The PDK used here is IHP SG13G2 with a modified .lib file: the timing, capacitance and power values were changed, while the .lef, .gds and wire RC files are unchanged. All results below are for the modified .lib, and differ from what the original PDK gives.

## src/rtl/sync_fifo.sv

```systemverilog
// Single-clock synchronous FIFO with fill level,
// almost-full backpressure and overflow/underflow pulses.
module sync_fifo #(
  parameter int DATA_W   = 8,
  parameter int DEPTH    = 16,
  parameter int ADDR_W   = 4,
  parameter int AF_LEVEL = 12
) (
  input  logic              clk,
  input  logic              n_rst,
  input  logic              wr_en,
  input  logic [DATA_W-1:0] wr_data,
  input  logic              rd_en,
  output logic [DATA_W-1:0] rd_data,
  output logic              rd_valid,
  output logic              full,
  output logic              empty,
  output logic              almost_full,
  output logic [ADDR_W:0]   count,
  output logic              wr_err,
  output logic              rd_err
);

  localparam logic [ADDR_W:0] FULL_C =
    (ADDR_W+1)'(DEPTH);
  localparam logic [ADDR_W:0] AF_C =
    (ADDR_W+1)'(AF_LEVEL);

  logic [DATA_W-1:0] mem_q [DEPTH];

  logic [ADDR_W-1:0] wr_ptr_q, wr_ptr_d;
  logic [ADDR_W-1:0] rd_ptr_q, rd_ptr_d;
  logic [ADDR_W:0]   cnt_q, cnt_d;
  logic [DATA_W-1:0] rd_data_q, rd_data_d;
  logic              rd_valid_q, rd_valid_d;
  logic              wr_err_q, wr_err_d;
  logic              rd_err_q, rd_err_d;

  logic wr_acc, rd_acc;

  assign full        = (cnt_q == FULL_C);
  assign empty       = (cnt_q == '0);
  assign almost_full = (cnt_q >= AF_C);

  assign wr_acc = wr_en & ~full;
  assign rd_acc = rd_en & ~empty;

  always_comb begin
    wr_ptr_d   = wr_ptr_q;
    rd_ptr_d   = rd_ptr_q;
    cnt_d      = cnt_q;
    rd_data_d  = rd_data_q;
    rd_valid_d = rd_acc;
    wr_err_d   = wr_en & full;
    rd_err_d   = rd_en & empty;
    if (wr_acc) wr_ptr_d = wr_ptr_q + 1'b1;
    if (rd_acc) begin
      rd_ptr_d  = rd_ptr_q + 1'b1;
      rd_data_d = mem_q[rd_ptr_q];
    end
    unique case ({wr_acc, rd_acc})
      2'b10:   cnt_d = cnt_q + 1'b1;
      2'b01:   cnt_d = cnt_q - 1'b1;
      default: cnt_d = cnt_q;
    endcase
  end

  always_ff @(posedge clk) begin
    if (!n_rst) begin
      wr_ptr_q   <= '0;
      rd_ptr_q   <= '0;
      cnt_q      <= '0;
      rd_data_q  <= '0;
      rd_valid_q <= 1'b0;
      wr_err_q   <= 1'b0;
      rd_err_q   <= 1'b0;
    end else begin
      wr_ptr_q   <= wr_ptr_d;
      rd_ptr_q   <= rd_ptr_d;
      cnt_q      <= cnt_d;
      rd_data_q  <= rd_data_d;
      rd_valid_q <= rd_valid_d;
      wr_err_q   <= wr_err_d;
      rd_err_q   <= rd_err_d;
    end
  end

  // Storage is never cleared; a write in a reset cycle is dropped.
  always_ff @(posedge clk) begin
    if (n_rst && wr_acc) mem_q[wr_ptr_q] <= wr_data;
  end

  assign rd_data  = rd_data_q;
  assign rd_valid = rd_valid_q;
  assign count    = cnt_q;
  assign wr_err   = wr_err_q;
  assign rd_err   = rd_err_q;

endmodule

```

## config.mk

```make
export PLATFORM = ihp-sg13g2
export DESIGN_NAME = sync_fifo
export DESIGN_NICKNAME = d
export VERILOG_FILES = /design/src/rtl/sync_fifo.sv
export SDC_FILE = /design/constraint.sdc
export NUM_CORES = 1
export LEC_CHECK = 0
export BUFFER_PORTS_ARGS = -buffer_cell sg13g2_buf_2
export CORE_MARGIN = 22
export CORE_UTILIZATION = 32
export CTS_BUF_LIST = sg13g2_buf_16
export DETAILED_ROUTE_END_ITERATION = 7
export GPL_TIMING_DRIVEN = 0
export LIB_FILES = /design/modified/sg13g2_stdcell_typ_1p20V_25C.lib
export PLACE_DENSITY = 0.59
export SYNTH_ARGS = -nofsm -noshare
export SYNTH_HDL_FRONTEND = slang
export SYNTH_SLANG_ARGS = --single-unit
```

## constraint.sdc

```tcl
create_clock -name clk -period 1.9 [get_ports clk]
set_clock_uncertainty 0.2 [all_clocks]
set_input_delay 0.285 -clock clk [delete_from_list [all_inputs] [get_ports clk]]
set_output_delay 0.285 -clock clk [all_outputs]
set_load 0.05 [all_outputs]
```

## ihp-sg13g2_excerpts/config.mk

```make
# From ihp-sg13g2/config.mk (excerpt)
# A value set with ?= is a default, which the design's own settings replace.
export DONT_USE_CELLS += \
sg13g2_lgcp_1 \
sg13g2_sighold \
sg13g2_slgcp_1 \
sg13g2_dfrbp_2
export MIN_ROUTING_LAYER    ?= Metal2
export MAX_ROUTING_LAYER    ?= Metal5
```

## ihp-sg13g2_excerpts/tech.lef

```lef
# From ihp-sg13g2/lef/sg13g2_tech.lef (excerpt)
LAYER Metal2
  TYPE ROUTING ;
  DIRECTION VERTICAL ;
  PITCH 0.48 ;
  WIDTH 0.20 ;
END Metal2
LAYER Metal3
  TYPE ROUTING ;
  DIRECTION HORIZONTAL ;
  PITCH 0.42 ;
  WIDTH 0.20 ;
END Metal3
LAYER Metal4
  TYPE ROUTING ;
  DIRECTION VERTICAL ;
  PITCH 0.48 ;
  WIDTH 0.20 ;
END Metal4
LAYER Metal5
  TYPE ROUTING ;
  DIRECTION HORIZONTAL ;
  PITCH 0.42 ;
  WIDTH 0.20 ;
END Metal5
# From ihp-sg13g2/lef/sg13g2_stdcell.lef (excerpt)
SITE CoreSite
  CLASS CORE ;
  SIZE 0.48 BY 3.78 ;
END CoreSite
```

## ihp-sg13g2_excerpts/setRC.tcl

```tcl
# From ihp-sg13g2/setRC.tcl (excerpt)
# kohm/um and pF/um, for estimates until the routed wires are extracted.
set_layer_rc -layer Metal2 -resistance 2.53519E-03 -capacitance 1.69121E-04
set_layer_rc -layer Metal3 -resistance 1.54329E-03 -capacitance 1.82832E-04
set_layer_rc -layer Metal4 -resistance 6.31424E-04 -capacitance 1.66454E-04
set_layer_rc -layer Metal5 -resistance 6.84051E-04 -capacitance 8.57431E-05
set_wire_rc -signal -resistance 2.07259E-03 -capacitance 1.73072E-04
set_wire_rc -clock -resistance 2.48603E-03 -capacitance 1.44812E-04
```

## ihp-sg13g2_excerpts/modified/cells.lib

```liberty
/* modified .lib: these are not the original PDK's values */
/* Excerpt of the modified library that the flow read. It holds, for a selection of cell families,
   the type with the most total area after synthesis. It also covers part of the worst setup path
   after layout. Delay tables are given for some arcs of that path, cut to the rows and columns near
   its slews and loads. Where several tables fit an arc's edges, the slowest sets its delay; tables
   that set no delay on this path are left out. The other tables are samples, cut to their first
   index points. Everything else is left out. */
/* /design/modified/sg13g2_stdcell_typ_1p20V_25C.lib (modified) */
library (sg13g2_stdcell_typ_1p20V_25C) {
  delay_model : table_lookup;
  capacitive_load_unit (1,pf);
  leakage_power_unit : "1pW";
  time_unit : "1ns";
  voltage_unit : "1V";
  input_threshold_pct_fall : 50;
  input_threshold_pct_rise : 50;
  nom_voltage : 1.2;
  output_threshold_pct_fall : 50;
  output_threshold_pct_rise : 50;
  slew_lower_threshold_pct_fall : 20;
  slew_lower_threshold_pct_rise : 20;
  slew_upper_threshold_pct_fall : 80;
  slew_upper_threshold_pct_rise : 80;
  power_lut_template (POWER_7x7ds1) {
    variable_1 : input_transition_time;
    variable_2 : total_output_net_capacitance;
  }
  lu_table_template (TIMING_DELAY_7x7ds1) {
    variable_1 : input_net_transition;
    variable_2 : total_output_net_capacitance;
  }
  power_lut_template (passive_POWER_7x1ds1) {
    variable_1 : input_transition_time;
  }
  cell (sg13g2_a21oi_1) {
    area : 9.072;
    cell_leakage_power : 163.702;
    pin (Y) {
      direction : "output";
      function : "!((A1*A2)+B1)";
      timing () {
        related_pin : "A1";
        timing_sense : negative_unate;
        timing_type : combinational;
        cell_rise (TIMING_DELAY_7x7ds1) {
          index_1 ("0.0186, 0.0966, 0.174");
          index_2 ("0.001, 0.0234, 0.039");
          values ( \
            "0.073649, 0.280564, 0.421916", \
            "0.114057, 0.331524, 0.473542", \
            "0.136176, 0.37437, 0.518194" \
          );
        }
      }
    }
    pin (A1) {
      direction : "input";
      capacitance : 0.00328517;
    }
    pin (A2) {
      direction : "input";
      capacitance : 0.00332394;
    }
    pin (B1) {
      direction : "input";
      capacitance : 0.00313734;
    }
  }
  cell (sg13g2_and2_1) {
    area : 9.072;
    cell_leakage_power : 286.229;
    pin (X) {
      direction : "output";
      function : "(A*B)";
      timing () {
        related_pin : "A";
        timing_sense : positive_unate;
        timing_type : combinational;
        cell_rise (TIMING_DELAY_7x7ds1) {
          index_1 ("0.0186, 0.0966, 0.174");
          index_2 ("0.001, 0.0234");
          values ( \
            "0.0861867, 0.175607", \
            "0.128033, 0.218719", \
            "0.155494, 0.247254" \
          );
        }
      }
    }
    pin (A) {
      direction : "input";
      capacitance : 0.00239001;
    }
    pin (B) {
      direction : "input";
      capacitance : 0.00238395;
    }
  }
  cell (sg13g2_buf_1) {
    area : 7.2576;
    cell_leakage_power : 233.872;
    pin (X) {
      direction : "output";
      function : "A";
      internal_power () {
        related_pin : "A";
        rise_power (POWER_7x7ds1) {
          index_1 ("0.0186, 0.0966");
          index_2 ("0.001, 0.0234");
          values ( \
            "0.00462868, 0.00496078", \
            "0.00440887, 0.00468108" \
          );
        }
      }
    }
    pin (A) {
      direction : "input";
      capacitance : 0.0026708;
    }
  }
  cell (sg13g2_buf_8) {
    area : 23.5872;
    pin (X) {
      direction : "output";
      function : "A";
      timing () {
        related_pin : "A";
        timing_sense : positive_unate;
        timing_type : combinational;
        cell_fall (TIMING_DELAY_7x7ds1) {
          index_1 ("0.0186, 0.0966");
          index_2 ("0.001, 0.1872");
          values ( \
            "0.0775402, 0.158158", \
            "0.123244, 0.20535" \
          );
        }
      }
    }
    pin (A) {
      direction : "input";
      capacitance : 0.0101076;
    }
  }
  cell (sg13g2_dfrbpq_1) {
    area : 48.9888;
    cell_leakage_power : 1158.87;
    pin (Q) {
      direction : "output";
      function : "IQ";
    }
    pin (CLK) {
      direction : "input";
      capacitance : 0.00279738;
      internal_power () {
        rise_power (passive_POWER_7x1ds1) {
          index_1 ("0.0186, 0.0966");
          values ( \
            "0.00839557, 0.00810198" \
          );
        }
      }
    }
    pin (D) {
      direction : "input";
      capacitance : 0.00143382;
    }
    pin (RESET_B) {
      direction : "input";
      capacitance : 0.00513753;
    }
    ff (IQ,IQN) {
      clear : "RESET_B'";
      clocked_on : "CLK";
      next_state : "D";
    }
  }
  cell (sg13g2_dfrbpq_2) {
    area : 50.8032;
    pin (Q) {
      direction : "output";
      function : "IQ";
      timing () {
        related_pin : "CLK";
        timing_sense : non_unate;
        timing_type : rising_edge;
        cell_fall (TIMING_DELAY_7x7ds1) {
          index_1 ("0.0186, 0.0966");
          index_2 ("0.001, 0.0468");
          values ( \
            "0.188479, 0.258961", \
            "0.230941, 0.301342" \
          );
        }
      }
    }
    pin (CLK) {
      direction : "input";
      capacitance : 0.00280685;
    }
    pin (D) {
      direction : "input";
      capacitance : 0.00143751;
    }
    pin (RESET_B) {
      direction : "input";
      capacitance : 0.00518203;
    }
    ff (IQ,IQN) {
      clear : "RESET_B'";
      clocked_on : "CLK";
      next_state : "D";
    }
  }
  cell (sg13g2_inv_1) {
    area : 5.4432;
    cell_leakage_power : 77.4939;
    pin (Y) {
      direction : "output";
      function : "!(A)";
      timing () {
        related_pin : "A";
        timing_sense : negative_unate;
        timing_type : combinational;
        cell_rise (TIMING_DELAY_7x7ds1) {
          index_1 ("0.0186, 0.0966, 0.174");
          index_2 ("0.001, 0.0234");
          values ( \
            "0.0281736, 0.116309", \
            "0.0545718, 0.174509", \
            "0.0677592, 0.220611" \
          );
        }
      }
    }
    pin (A) {
      direction : "input";
      capacitance : 0.00358431;
    }
  }
  cell (sg13g2_mux2_1) {
    area : 18.144;
    cell_leakage_power : 463.117;
    pin (X) {
      direction : "output";
      function : "(!S*A0)+(S*A1)";
      timing () {
        related_pin : "S";
        timing_sense : negative_unate;
        timing_type : combinational;
        when : "(A0 * !A1)";
        cell_fall (TIMING_DELAY_7x7ds1) {
          index_1 ("0.0186, 0.0966");
          index_2 ("0.001, 0.0234, 0.039");
          values ( \
            "0.152468, 0.225152, 0.264892", \
            "0.189191, 0.261797, 0.301671" \
          );
        }
      }
      internal_power () {
        related_pin : "S";
        rise_power (POWER_7x7ds1) {
          index_1 ("0.0186, 0.0966, 0.174");
          index_2 ("0.001, 0.0234, 0.039");
          values ( \
            "0.00762449, 0.00794419, 0.00796729", \
            "0.00754776, 0.00785125, 0.00790031", \
            "0.00752155, 0.00776557, 0.00781732" \
          );
        }
      }
    }
    pin (A0) {
      direction : "input";
      capacitance : 0.00336447;
    }
    pin (A1) {
      direction : "input";
      capacitance : 0.00349038;
    }
    pin (S) {
      direction : "input";
      capacitance : 0.00611088;
    }
  }
  cell (sg13g2_nand2_1) {
    area : 7.2576;
    cell_leakage_power : 128.368;
    pin (Y) {
      direction : "output";
      function : "!(A*B)";
      timing () {
        related_pin : "A";
        timing_sense : negative_unate;
        timing_type : combinational;
        cell_rise (TIMING_DELAY_7x7ds1) {
          index_1 ("0.0186, 0.0966, 0.174");
          index_2 ("0.001, 0.0234, 0.039");
          values ( \
            "0.0256713, 0.0981521, 0.147008", \
            "0.0493873, 0.14635, 0.196949", \
            "0.0612226, 0.184538, 0.24118" \
          );
        }
      }
    }
    pin (A) {
      direction : "input";
      capacitance : 0.00282821;
    }
    pin (B) {
      direction : "input";
      capacitance : 0.00291856;
    }
  }
  cell (sg13g2_nor2_1) {
    area : 7.2576;
    cell_leakage_power : 161.701;
    pin (Y) {
      direction : "output";
      function : "!(A+B)";
      timing () {
        related_pin : "A";
        timing_sense : negative_unate;
        timing_type : combinational;
        cell_rise (TIMING_DELAY_7x7ds1) {
          index_1 ("0.0186, 0.0966");
          index_2 ("0.001, 0.0234, 0.039");
          values ( \
            "0.0616634, 0.254188, 0.386163", \
            "0.0964476, 0.299939, 0.432358" \
          );
        }
      }
    }
    pin (A) {
      direction : "input";
      capacitance : 0.00343597;
    }
    pin (B) {
      direction : "input";
      capacitance : 0.00329854;
    }
  }
  cell (sg13g2_o21ai_1) {
    area : 9.072;
    cell_leakage_power : 279.874;
    pin (Y) {
      direction : "output";
      function : "!((A1+A2)*B1)";
      timing () {
        related_pin : "A2";
        timing_sense : negative_unate;
        timing_type : combinational;
        cell_rise (TIMING_DELAY_7x7ds1) {
          index_1 ("0.0186, 0.0966");
          index_2 ("0.001, 0.0234");
          values ( \
            "0.0719351, 0.266128", \
            "0.108114, 0.30995" \
          );
        }
      }
    }
    pin (A1) {
      direction : "input";
      capacitance : 0.00300068;
    }
    pin (A2) {
      direction : "input";
      capacitance : 0.00297313;
    }
    pin (B1) {
      direction : "input";
      capacitance : 0.00285657;
    }
  }
  cell (sg13g2_or4_1) {
    area : 14.5152;
    pin (X) {
      direction : "output";
      function : "(A+B+C+D)";
      timing () {
        related_pin : "B";
        timing_sense : positive_unate;
        timing_type : combinational;
        cell_rise (TIMING_DELAY_7x7ds1) {
          index_1 ("0.0186, 0.0966, 0.174");
          index_2 ("0.0234, 0.039, 0.0648");
          values ( \
            "0.129635, 0.171816, 0.240791", \
            "0.169675, 0.211811, 0.280883", \
            "0.198021, 0.240104, 0.309252" \
          );
        }
      }
    }
    pin (A) {
      direction : "input";
      capacitance : 0.00274312;
    }
    pin (B) {
      direction : "input";
      capacitance : 0.00264698;
    }
    pin (C) {
      direction : "input";
      capacitance : 0.00261225;
    }
    pin (D) {
      direction : "input";
      capacitance : 0.00252523;
    }
  }
  cell (sg13g2_or4_2) {
    area : 16.3296;
    cell_leakage_power : 277.239;
    pin (X) {
      direction : "output";
      function : "(A+B+C+D)";
      timing () {
        related_pin : "B";
        timing_sense : positive_unate;
        timing_type : combinational;
        cell_fall (TIMING_DELAY_7x7ds1) {
          index_1 ("0.0186, 0.0966, 0.174");
          index_2 ("0.001, 0.0468, 0.078");
          values ( \
            "0.217655, 0.318865, 0.362285", \
            "0.243127, 0.344272, 0.387504", \
            "0.263205, 0.364634, 0.408228" \
          );
        }
      }
    }
    pin (A) {
      direction : "input";
      capacitance : 0.002722;
    }
    pin (B) {
      direction : "input";
      capacitance : 0.00264484;
    }
    pin (C) {
      direction : "input";
      capacitance : 0.00261131;
    }
    pin (D) {
      direction : "input";
      capacitance : 0.00252074;
    }
  }
  cell (sg13g2_tiehi) {
    area : 7.2576;
    cell_leakage_power : 120.777;
    pin (L_HI) {
      direction : "output";
      function : "1";
    }
  }
  cell (sg13g2_xnor2_1) {
    area : 14.5152;
    cell_leakage_power : 360.319;
    pin (Y) {
      direction : "output";
      function : "!(A^B)";
      timing () {
        related_pin : "A";
        timing_sense : non_unate;
        timing_type : combinational;
        cell_rise (TIMING_DELAY_7x7ds1) {
          index_1 ("0.0186, 0.0966, 0.174");
          index_2 ("0.001, 0.0234, 0.039");
          values ( \
            "0.0728908, 0.249796, 0.370305", \
            "0.109797, 0.292901, 0.413898", \
            "0.132723, 0.330132, 0.452174" \
          );
        }
      }
    }
    pin (A) {
      direction : "input";
      capacitance : 0.00584666;
    }
    pin (B) {
      direction : "input";
      capacitance : 0.00529184;
    }
  }
}
```

Results with the modified .lib:
[Yosys cells after proc, flatten, opt, wreduce, memory -nomap -nowiden]
Memory sizes are Yosys's and may differ from the RTL's. A register that Yosys moved wholly into a read port is not among the register bits.
Index checks and enable logic that the tools add are counted.
Cells by class
  mux-type cells: 3
  equality and inequality tests: 3
  add/sub/neg operators: 4
  reduce and logical (&&, ||, !) cells: 4
  bitwise logic cells: 6
  $lt $le $gt $ge: 1
Operators by type and width (count)
  5-bit one-hot mux with 2 select lines: 1
  4-bit by 1-bit adder with 4-bit output (second input constant): 2
  5-bit by 1-bit adder with 5-bit output (second input constant): 1
  5-bit == test (second input constant): 1
  5-bit by 4-bit >= comparator with 1-bit output (second input constant): 1
  5-bit zero test: 1
  5-bit by 1-bit subtractor with 5-bit output (second input constant): 1
  1-bit AND: 4
  2-bit by 1-bit == test with 1-bit output (second input constant): 1
  2-bit == test (second input constant): 1
  1-bit two-way mux: 2
  1-bit inverter: 2
  2-bit nonzero test: 1
  1-bit logical AND: 1
  1-bit zero test: 1
Storage, ports and cells
  register bits after elaboration: 16
  memories: 1
  output and inout bits: 19
  RAM bits: 128
  word-level logic and storage cells: 28
Memories
  mem_q: words 16, width 8, read ports 1, clocked after memory_dff 1, wr ports 1, RTL line 29  | logic [DATA_W-1:0] mem_q [DEPTH];

[Longest topological paths before layout]
  word-level depth: 6
  depth in mapped cells: 8
  mapped depth without buffers: 4

[Worst setup path after synthesis]
Ideal clock, no wire load.
  path kind: flip-flop to flip-flop
  start point: reg cnt_q[0] (netlist: count[0])
  end point: mem mem_q[7][7]
  slack: -0.118 ns
  arrival: 1.679 ns
  buffers on the path: 4
  stages on the path, launching flop included: 9
  required time: 1.561 ns
  path through: dfrbpq_1 buf_8 or4_2 buf_2 o21ai_1 buf_2 or4_1 buf_2 mux2_1
On the way
  word-level cells in the longest chain between the ends: 6
Ends and longest elaborated chain
  from (decl): RTL line 33  | logic [ADDR_W:0] cnt_q, cnt_d;
  from (signal assigned): RTL line 80  | cnt_q <= cnt_d;
  5-bit == test: RTL line 41  | assign full = (cnt_q == FULL_C);
  1-bit inverter: RTL line 45  | assign wr_acc = wr_en & ~full;
  1-bit AND: RTL line 45
  1-bit logical AND: RTL line 90  | if (n_rst && wr_acc) mem_q[wr_ptr_q] <= wr_data;
  1-bit two-way mux: RTL line 90
  1-bit two-way mux (not written as such): RTL line 90
  to (decl): RTL line 29
Every way passes these cells.

[Final worst setup path]
  start point: reg cnt_q[0] (netlist: count[0])
  end point: mem mem_q[7][4]
The elaborated chain is that of the path after synthesis.

[Cells and area after synthesis, for the excerpt's cell types]
Cells by type
  dfrbpq_1: count 152, area of all instances 7446.3 um2
  mux2_1: count 127, area of all instances 2304.3 um2
  buf_1: count 31, area of all instances 225.0 um2
  buf_8: count 8, area of all instances 188.7 um2
  nand2_1: count 21, area of all instances 152.4 um2
  a21oi_1: count 14, area of all instances 127.0 um2
  nor2_1: count 16, area of all instances 116.1 um2
  o21ai_1: count 7, area of all instances 63.5 um2
  xnor2_1: count 4, area of all instances 58.1 um2
  and2_1: count 5, area of all instances 45.4 um2
  inv_1: count 7, area of all instances 38.1 um2
  or4_2: count 1, area of all instances 16.3 um2
  or4_1: count 1, area of all instances 14.5 um2
  tiehi: count 1, area of all instances 7.3 um2
  other types (15): count 114, area of all instances 2389.6 um2
  total: count 509, area of all instances 13192.5 um2

[Worst setup path after layout, arc by arc]
Extracted parasitics: loads include the wires, and delays are computed at the effective capacitance, not at the whole load.
Launch
  path kind: flip-flop to flip-flop
  clock arrival at the launching flip-flop: 0.3867 ns
Arcs
  dfrbpq_2: arc CLK to Q, edges rise to fall, wire delay to the input 0.0000 ns, input transition 0.0258 ns, fanout 3, load capacitance 0.0201 pF, arc delay 0.2216 ns
  buf_8: arc A to X, edges fall to fall, wire delay to the input 0.0003 ns, input transition 0.0490 ns, fanout 6, load capacitance 0.0274 pF, arc delay 0.1068 ns
  or4_2: arc B to X, edges fall to fall, wire delay to the input 0.0000 ns, input transition 0.0322 ns, fanout 7, load capacitance 0.0281 pF, arc delay 0.2816 ns
  o21ai_1: arc A2 to Y, edges fall to rise, wire delay to the input 0.0006 ns, input transition 0.0905 ns, fanout 2, load capacitance 0.0093 pF, arc delay 0.1800 ns
  buf_2: arc A to X, edges rise to rise, wire delay to the input 0.0001 ns, input transition 0.1592 ns, fanout 3, load capacitance 0.0186 pF, arc delay 0.1732 ns
  or4_1: arc B to X, edges rise to rise, wire delay to the input 0.0002 ns, input transition 0.0642 ns, fanout 2, load capacitance 0.0399 pF, arc delay 0.1967 ns
  buf_16: arc A to X, edges rise to rise, wire delay to the input 0.0016 ns, input transition 0.1626 ns, fanout 8, load capacitance 0.0780 pF, arc delay 0.1594 ns
  mux2_1: arc S to X, edges rise to fall, wire delay to the input 0.0025 ns, input transition 0.0471 ns, fanout 1, load capacitance 0.0038 pF, arc delay 0.1748 ns
End of the path
  arrival: 1.8862 ns
  required time: 1.9464 ns
  slack: 0.0603 ns

Results with the modified .lib:
==> summary.txt <==
Global route
  • Global routing's busiest layer: Metal2
  • Largest net degree at the start of global routing: 17
  • Routing usage on Metal3: 8.955%
  • Total grt overflow: 0
  • First-pass GRT wire length: 35,910 um
  • GRT Total Usage: 5.297%
  • GRT Metal4 Usage: 0%
  • Initial antenna violation count: 0
  • Metal2 usage: 12.60%
  • Vias in the first global route: 4,949

Synth
  • Primary FF master, synth: dfrbpq_1
  • YS warnings: 1
  • Simple-gate share of the synthesized area: 5.928%
  • Area contributors post-synth: dfrbpq_1, mux2_1, mux4_1
  • Gate Count Post-Synth: 509
  • #FFs+latches synth: 152
  • Synth cell types: 29
  • Complex-gate fraction of the synthesized area: 1.953%
  • Top cell type by total area after synthesis: dfrbpq_1
  • Syn avg cell area: 25.92 um2
  • Post-synthesis sequential area ratio: 56.44%
  • Proportion of synthesized area in mux cells: 30.23%
  • Largest family of logic cells by synthesized area: multiplexers
  • Post-synthesis cell area: 13,190 um2
  • XOR/XNOR Fraction of Synth Area: 0.4401%
  • Post-synth top area share: 56.44%

Timing
  • Endpoints failing setup: 0
  • Slew Limit Fails: 0
  • Final setup margin: 0.06027 ns
  • Worst slew pin tran: 0.4069 ns
  • RSZ-0062 raised after global routing: yes
  • Total negative slack: 0 ns
  • Final hold vios: 0
  • Min Tclk post-route: 1.840 ns
  • Max Fclk: 0.5436 GHz
  • Max-fanout violation count: 1
  • Final Cycle Share: 96.83%
  • Slew headroom: 83.77%

Clock network
  • Hold buffer count at cts: 0
  • Clk buf depth: 3
  • Clock slew at reported path FFs: 0.03 ns
  • H-tree Lvls: 5
  • CTS tree: done
  • CTS Sinks: 152
  • CTS Buf Count: 49
  • Clock Latency Late Sink: 0.39 ns
  • Root Buffer Master: buf_16

Routing
  • Wirelength per Cell: 30.28 um
  • Drt pass-1 iters: 4
  • Vias: 4,439
  • Routed wire length: 23,650 um
  • Via/cell ratio: 5.684
  • DRC violations left: 0
  • Antenna Nets Post-Route: 0
  • Initial DRC count: 167

Cells and area
  • Share of cells above drive strength 1: 18.44%
  • Layout Area Growth over Synthesis: 32.47%
  • # diodes: 0
  • Nets: 786

Place
  • I/O Buffers: 22
  • GPL Wtd Cong: 0.5015
  • Dpl hpwl: 16,860 um
  • Placement Setup Slack: -1.013 ns

Floorplan
  • Die Footprint: 61,030 um2
  • Num ports: 31
  • Tapcells: 0
  • Core Area: 40,580 um2
  • Row cnt: 53
  • Initial core utilization: 32.51%
  • Chip height: 247.0 um
  • Chip Width: 247.0 um

Setup path
  • CP Class: register to register
  • Crit path launch type: register
  • RR Startpoint: count[0]
  • Critical Path RT: 1.95 ns
  • Crit path DAT: 1.89 ns
  • Reg2Reg Depth: 7
  • Critical path capture point type: register
  • RR Endpoint: mem_q[7][4]
  • Crit-path max FO: 8
  • R2R setup slack: 0.06 ns

Power
  • VDD IR max: 6.829 mV
  • Pleak: 3312 nW
  • Pwr Density: 543.6 nW/um2

Hold path
  • Worst hold stages: 3
  • Hold Path Origin: rd_en
  • Worst Hold Class: input pin to register
  • WHS Endpoint: rd_err

Run
  • Max_cap viols: 0

Run status
  • Status: finished with violations
  • Failing checks: max-fanout violations
[logic make-up after synthesis]
group                  Yosys count
other                            1
AO/OA/AOI/OAI                   26
AND/OR/NAND/NOR                 87
buffers and inverters           64
flip-flops                     152
multiplexers                   175
XOR/XNOR                         4
[layout by cell type (no fill, tap or decap), types with 2 or more instances in the layout]
master,n
buf_16,52
tiehi,152
a21o_1,2
nand2_1,21
xnor2_1,4
nand4_1,3
dfrbpq_2,6
and2_1,5
mux2_2,8
o21ai_1,7
inv_1,15
buf_2,30
mux4_1,40
nor2b_1,3
a21oi_2,3
nor4_2,3
buf_8,18
nor3_1,3
buf_4,15
nand3b_1,5
nor3_2,6
nand3_1,13
nand2b_1,4
buf_1,54
dfrbpq_1,146
mux2_1,127
nor2_1,16
nor4_1,2
a21oi_1,13
[flip-flops by register name, summed over array words and instances, names as in the netlist]
signal / flops
mem_q: 128
rd_data: 8
count: 5
rd_ptr_q: 4
wr_ptr_q: 4
rd_err: 1
rd_valid: 1
wr_err: 1
[Yosys cell counts (2+ instances only)]
cell type,n
buf_2,11
xnor2_1,4
nor3_1,9
nand3_1,13
nand2_1,21
nor4_1,4
o21ai_1,7
nor2_1,16
a21oi_1,14
a21oi_2,2
buf_4,7
nand2b_1,4
nand4_1,3
nand3b_1,5
mux2_1,127
mux4_1,40
and2_1,5
mux2_2,8
nor2b_1,3
buf_1,31
buf_8,8
dfrbpq_1,152
inv_1,7
a21o_1,3
[area by class of cell]
type	count	area, um2
clock buffers	49	2223
inverters	7	43.55
tie cells	152	1103
multi-input cells	292	5158
clock inverters	9	48.99
flip-flops and latches	152	7457
fillers	2286	23100
repair buffers	70	809.2
plain buffers	50	633.2
[worst max path at each step]
stage                      from            to  slack (ns)  cells after the start
floorplan              count[0]  mem_q[14][7]       -0.02                      6
global placement          n_rst   mem_q[9][2]       -0.31                      6
detailed placement  rd_ptr_q[1]    rd_data[2]       -1.01                      8
CTS                    count[4]   mem_q[9][6]       0.008                      8
global route           count[0]   mem_q[7][4]       -0.05                      7
finish                 count[0]   mem_q[7][4]        0.06                      7
[layer usage]
layer / vias up / share of wire, % / wire length [um]
Metal1: 2400 / - / -
Metal2: 1988 / 53 / 12430
Metal3: 51 / 46 / 10840
Metal4: 0 / 1.6 / 377
Metal5: - / 0 / 0
[per-stage QoR]
stage	std cells	area (um2)	utilization, %	hold WS, ns	total power, mW
3_5_place_dp	712	14720	36.26	0.1539	4.988
4_1_cts	773	17330	42.70	0.004387	9.538
2_1_floorplan	660	14300	-	0.1417	4.665
3_3_place_gp	682	14500	35.73	0.1523	4.950
5_1_grt	781	17480	43.07	0.02326	9.820
6_report	781	17480	43.07	0.03891	9.500
[critical path, stage by stage, from the launching register on]
cell and delay, ns:
dfrbpq_2 0.22, buf_8 0.11, or4_2 0.28, o21ai_1 0.18, buf_2 0.17, or4_1 0.20, buf_16 0.16, mux2_1 0.17
[what timing repair did]
action	CTS	global route
gates cloned	0	0
endpoints found under the setup margin	149	60
setup buffers	9	9
gates resized for setup	58	15
pin swaps	7	9
[report_power, final]
group,total (mW),switching [mW],internal (mW)
clock,4.46,1.43,3.03
combinational,1.29,0.674,0.617
sequential,3.75,0.141,3.61
total,9.50,2.24,7.25
(Power assumes the default switching activity.)
